<file path="src/rtl/matrix_loader.sv">
// Stream-to-RAM loader for the complex matrix-product datapath: fills R1, I1, R2, I2 row-major,
// fires one start pulse, then counts DIM*DIM result flags before returning to idle.
// Latency 1 cycle from accepted word to RAM strobe; in_ready is high for the whole LOAD state and stalls are unbounded.
module matrix_loader #(
  parameter int ANCHO_PALABRA = 32,
  parameter int DIM           = 3,
  localparam int AW           = $clog2(DIM*DIM-1)+1
) (
  input  logic                     clk,
  input  logic                     rst,
  input  logic                     load_start,
  input  logic                     clr,
  input  logic [ANCHO_PALABRA-1:0] in_data,
  input  logic                     in_valid,
  output logic                     in_ready,
  output logic [ANCHO_PALABRA-1:0] wr_data,
  output logic [AW-1:0]            wr_addr,
  output logic                     we_R1,
  output logic                     we_I1,
  output logic                     we_R2,
  output logic                     we_I2,
  output logic                     signal,
  input  logic                     res_flag,
  output logic                     busy,
  output logic                     done
);

  typedef enum logic [1:0] {
    S_IDLE  = 2'd0,
    S_LOAD  = 2'd1,
    S_START = 2'd2,
    S_RUN   = 2'd3
  } state_t;

  // Last element index of one matrix; shared by the write address and the result counter.
  localparam logic [AW-1:0] LAST_IDX = AW'(DIM*DIM-1);

  state_t                   r_state;
  logic [AW-1:0]            r_addr;
  logic [1:0]               r_mat;
  logic [AW-1:0]            r_res_cnt;
  logic [ANCHO_PALABRA-1:0] r_wr_data;
  logic [AW-1:0]            r_wr_addr;
  logic [3:0]               r_we;      // bit order: R1, I1, R2, I2
  logic                     r_signal;
  logic                     r_done;

  logic                     w_in_ready;
  logic                     w_accept;

  assign w_in_ready = (r_state == S_LOAD);
  assign w_accept   = in_valid & w_in_ready;

  assign in_ready = w_in_ready;
  assign busy     = (r_state != S_IDLE);
  assign wr_data  = r_wr_data;
  assign wr_addr  = r_wr_addr;
  assign we_R1    = r_we[0];
  assign we_I1    = r_we[1];
  assign we_R2    = r_we[2];
  assign we_I2    = r_we[3];
  assign signal   = r_signal;
  assign done     = r_done;

  // Loader FSM: sequences the four matrix loads, the start pulse and the result count; all outputs registered.
  always_ff @(posedge clk or posedge rst) begin
    if (rst) begin
      r_state   <= S_IDLE;
      r_addr    <= '0;
      r_mat     <= '0;
      r_res_cnt <= '0;
      r_wr_data <= '0;
      r_wr_addr <= '0;
      r_we      <= '0;
      r_signal  <= 1'b0;
      r_done    <= 1'b0;
    end else begin
      // Strobes and pulses are single-cycle unless re-armed below.
      r_we     <= '0;
      r_signal <= 1'b0;
      r_done   <= 1'b0;
      if (clr) begin
        // Abort: already-written RAM words stay; wr_data/wr_addr keep their last value.
        r_state   <= S_IDLE;
        r_addr    <= '0;
        r_mat     <= '0;
        r_res_cnt <= '0;
      end else begin
        case (r_state)
          S_IDLE: begin
            if (load_start) begin
              r_state <= S_LOAD;
              r_addr  <= '0;
              r_mat   <= '0;
            end
          end
          S_LOAD: begin
            if (w_accept) begin
              r_wr_data <= in_data;
              r_wr_addr <= r_addr;
              r_we      <= 4'b0001 << r_mat;
              if (r_addr == LAST_IDX) begin
                r_addr <= '0;
                r_mat  <= r_mat + 2'd1;
                // Last word of I2: in_ready falls on this same edge.
                if (r_mat == 2'd3) begin
                  r_state <= S_START;
                end
              end else begin
                r_addr <= r_addr + 1'b1;
              end
            end
          end
          S_START: begin
            r_signal <= 1'b1;
            r_state  <= S_RUN;
          end
          S_RUN: begin
            if (res_flag) begin
              if (r_res_cnt == LAST_IDX) begin
                r_done    <= 1'b1;
                r_res_cnt <= '0;
                r_state   <= S_IDLE;
              end else begin
                r_res_cnt <= r_res_cnt + 1'b1;
              end
            end
          end
          default: r_state <= S_IDLE;
        endcase
      end
    end
  end

endmodule

</file>
<file path="config.mk">
export PLATFORM = ihp-sg13g2
export DESIGN_NAME = matrix_loader
export DESIGN_NICKNAME = d
export VERILOG_FILES = /design/src/rtl/matrix_loader.sv
export SDC_FILE = /design/constraint.sdc
export NUM_CORES = 1
export LEC_CHECK = 0
export ABC_CLOCK_PERIOD_IN_PS = 2100
export BUFFER_PORTS_ARGS = -buffer_cell sg13g2_buf_4
export CORE_ASPECT_RATIO = 0.75
export CORE_MARGIN = 25
export CORE_UTILIZATION = 45
export CTS_BUF_LIST = sg13g2_buf_16
export DETAILED_ROUTE_END_ITERATION = 12
export GPL_ROUTABILITY_DRIVEN = 1
export PLACE_DENSITY = 0.78
export SLEW_MARGIN = 10
export SYNTH_ARGS = -nofsm -noshare
export SYNTH_HDL_FRONTEND = slang
export SYNTH_SLANG_ARGS = --single-unit
</file>
<file path="constraint.sdc">
create_clock -name clk -period 2.1 [get_ports clk]
set_input_delay 0.21 -clock clk [delete_from_list [all_inputs] [get_ports clk]]
set_output_delay 0.21 -clock clk [all_outputs]
set_load 0.005 [all_outputs]
</file>
==> flow_summary_export.csv <==
group,metric,value,unit
clock_tree,clk_pin_slew,0.02,ns
clock_tree,cts-root-buf,"buf_16",
clock_tree,cts_buffer_depth,2,
final_layout,syn2layout_area_growth,37.13,%
min_path,hp-class,"in -> reg",
synth,ys_seq_area_share,63.39,%
synth,ys_seq_elements,54,
floorplan,fp.dieArea,0.02150,sq mm
final_layout,final_core_util,65.30,%
synth,syn_area,0.004173,sq mm
placed_design,place_worst_setup_slack,0.7241,ns
routing,via_count,1635,
clock_tree,cts_num_sinks,54,
sta,setup-tns-final,0,ns
floorplan,die_h,133.4,um
final_layout,antenna-diode-count,0,
sta,setup_viol,0,
synth,synth_area_leaders,"dfrbpq_1, mux2_1, o21ai_1",
pwr,seqPwrFrac,56.5,%
pwr,swShare,15.11,%
pwr,p_leak,241.6,nW
critical_path,crit_type,"reg -> reg",
routing,antenna_left,0,
final_layout,drive_gt1_share,33.94,%
floorplan,die_x,161.2,um
synth,ys_types,25,
sta,clock_skew,0.001988,ns
placed_design,placed_area,0.005303,sq mm
pwr,pwr-share-clk,31.5,%
sta,slew_headroom,89.63,%
final_layout,final-instance-count-excl-fill,277,
routing,avgRoutedWirePerCell,30.00,um
placed_design,hpwlAfterDp,6822,um
pwr,ir_drop,4443,uV
critical_path,cp_max_fo,8,
synth,syn_nets,212,
clock_tree,hold_buffers,0,
pwr,p_per_area,501.4,mW/mm^2
sta,finalMaxSlewViolations,0,
routing,drc,0,
placed_design,finalWeightedCongestion,0.5847,
floorplan,ioPinCount,82,
synth,yosys.area.top_type_share,63.39,%
critical_path,cp.required,2.14,ns
sta,hold_violations,0,
clock_tree,clock_latency,0.16,ns
placed_design,io_buffers,81,
global_route,gr-usage-all-layers,5.387,%
sta,period_share,64.69,%
clock_tree,cts_buffers,9,
synth,yosys_warnings,1,
clock_tree,postCtsSetupBuffers,0,
sta,fmax,736.1,MHz
run_status,status,"finished, final reports clean",
pwr,p_comb_share,12.0,%
synth,avgSynthCellArea,23.98,sq um
synth,synth_area_leader_cell,"dfrbpq_1",
clock_tree,htreeDepth,3,
sta,fanout_violations,0,
critical_path,crit_arrival,1.40,ns
final_layout,postLayoutCellArea,0.005723,sq mm
floorplan,rows,21,
global_route,grt_pass1_vias,1763,
global_route,grt_first_pass_wirelength,12710,um
job,cap_violations,0,
global_route,antenna_found_initial,0,
global_route,grt_util_metal4,0,%
clock_tree,cts_tree,"built",
clock_tree,cts_resized,0,
routing,wirelength,8311,um
final_layout,final_nets,315,
floorplan,initial_core_util,47.62,%
sta,worst_pin_slew,0.2599,ns
global_route,grt.metal3_usage,9.885,%
global_route,grt_overflow,0,
critical_path,end_kind,"flop",
routing,vias_per_cell,5.903,
synth,syn_inst,174,
routing,drtPass1Iterations,4,
pwr,internal_power,2.435,mW
critical_path,startpoint_type,"flop",
global_route,grtUsagemetal2,11.85,%
sta,fin_ws,0.7414,ns
pwr,p_switching,0.4336,mW
global_route,gr-max-usage-layer,"Metal2",
global_route,grt_max_degree,9,
sta,rsz0062_at_grt,"false",
routing,first_iter_violations,64,
floorplan,core_area,0.008764,sq mm
floorplan,tap_cells,0,
sta,final.min_clock_period,1.359,ns
placed_design,placed_cells,266,
[worst max-delay path, stage by stage, from the launching register on]
cell and delay (ns):
dfrbpq_1 0.23, nand2b_2 0.18, inv_4 0.05, and2_1 0.12, buf_1 0.19, buf_1 0.26, mux2_1 0.22
[routing by layer]
layer	wire, um	vias up
Metal1	-	868
Metal2	4031	748
Metal3	4214	19
Metal4	66	0
Metal5	0	-
[cells by family (layout without fill, tap and decap cells)]
kind of cell / after synthesis / after routing / synth area share, %
buf+inv: 16 / 119 / 5.478
xor+xnor: 2 / 2 / 0.6957
compound gates: 16 / 16 / 3.609
mux: 36 / 36 / 15.65
simple gates: 50 / 50 / 11.17
flops: 54 / 54 / 63.39
[cells in the final DEF (no fill, tap or decap), drive strengths merged, types with 2 or more instances in the layout]
| cell | synthesis | layout |
|---|---|---|
| a21oi | 4 | 4 |
| and2 | 3 | 3 |
| and3 | 2 | 2 |
| buf | 6 | 107 |
| dfrbpq | 54 | 54 |
| inv | 10 | 12 |
| mux2 | 36 | 36 |
| nand2 | 11 | 11 |
| nand2b | 2 | 2 |
| nand3 | 5 | 5 |
| nand3b | 3 | 3 |
| nand4 | 4 | 4 |
| nor2 | 6 | 6 |
| nor3 | 9 | 9 |
| nor4 | 3 | 3 |
| o21ai | 11 | 11 |
| xor2 | 2 | 2 |
[metrics by stage]
| step | power (mW) | hold slack [ns] |
|---|---|---|
| final | 2.869 | 0.2404 |
| after floorplan | 1.737 | 0.2632 |
| after global routing | 2.967 | 0.2318 |
| after detailed placement | 1.983 | 0.2813 |
| after CTS | 2.895 | 0.2285 |
| after global placement | 1.977 | 0.2818 |
[sequential cells by signal (all words and copies together) (netlist names)]
| register | cells |
|---|---|
| wr_addr | 4 |
| r_we | 4 |
| r_state | 2 |
| r_addr | 4 |
| r_mat | 2 |
| r_res_cnt | 4 |
| signal | 1 |
| done | 1 |
| wr_data | 32 |
[power groups by stage]
stage,clock network (mW),logic (mW),registers [mW]
6_report,0.903,0.344,1.62
5_1_grt,0.957,0.374,1.64
4_1_cts,0.915,0.354,1.63
3_5_place_dp,0,0.350,1.63
3_3_place_gp,0,0.343,1.63
2_1_floorplan,0,0.113,1.62
[cell usage after synthesis, drive strengths merged]
library cell  number
dfrbpq            54
a21oi              4
and3               2
nand3b             3
buf                6
nand4              4
inv               10
nand2b             2
nor2               6
nand3              5
a221oi             1
nor2b              1
nand2             11
o21ai             11
nor3               9
xor2               2
nor4               3
and2               3
mux2              36
or2                1
[area by class of cell]
| type | instances | area [sq um] |
|---|---|---|
| clock buffers | 9 | 408.2 |
| multi-input cells | 104 | 1299 |
| inverters | 10 | 59.88 |
| fillers | 402 | 3041 |
| repair buffers | 98 | 1299 |
| flip-flops and latches | 54 | 2645 |
| clock inverters | 2 | 10.89 |
[worst paths after layout]
| path | endpoint | slack (ns) | startpoint | depth (start not counted) |
|---|---|---|---|---|
| setup / recovery | wr_data[12] | 0.74 | r_state[1] | 6 |
| hold / removal | wr_data[27] | 0.24 | in_data[27] | 2 |
| setup reg to reg | wr_data[12] | 0.74 | r_state[1] | 6 |
| hold reg to reg | r_we[2] | 0.29 | r_mat[0] | 1 |
| max in group asynchronous | wr_data[31] | 1.20 | rst | 4 |
| min in group asynchronous | wr_data[13] | 0.37 | rst | 2 |
Power figures use the tool's default switching activity.
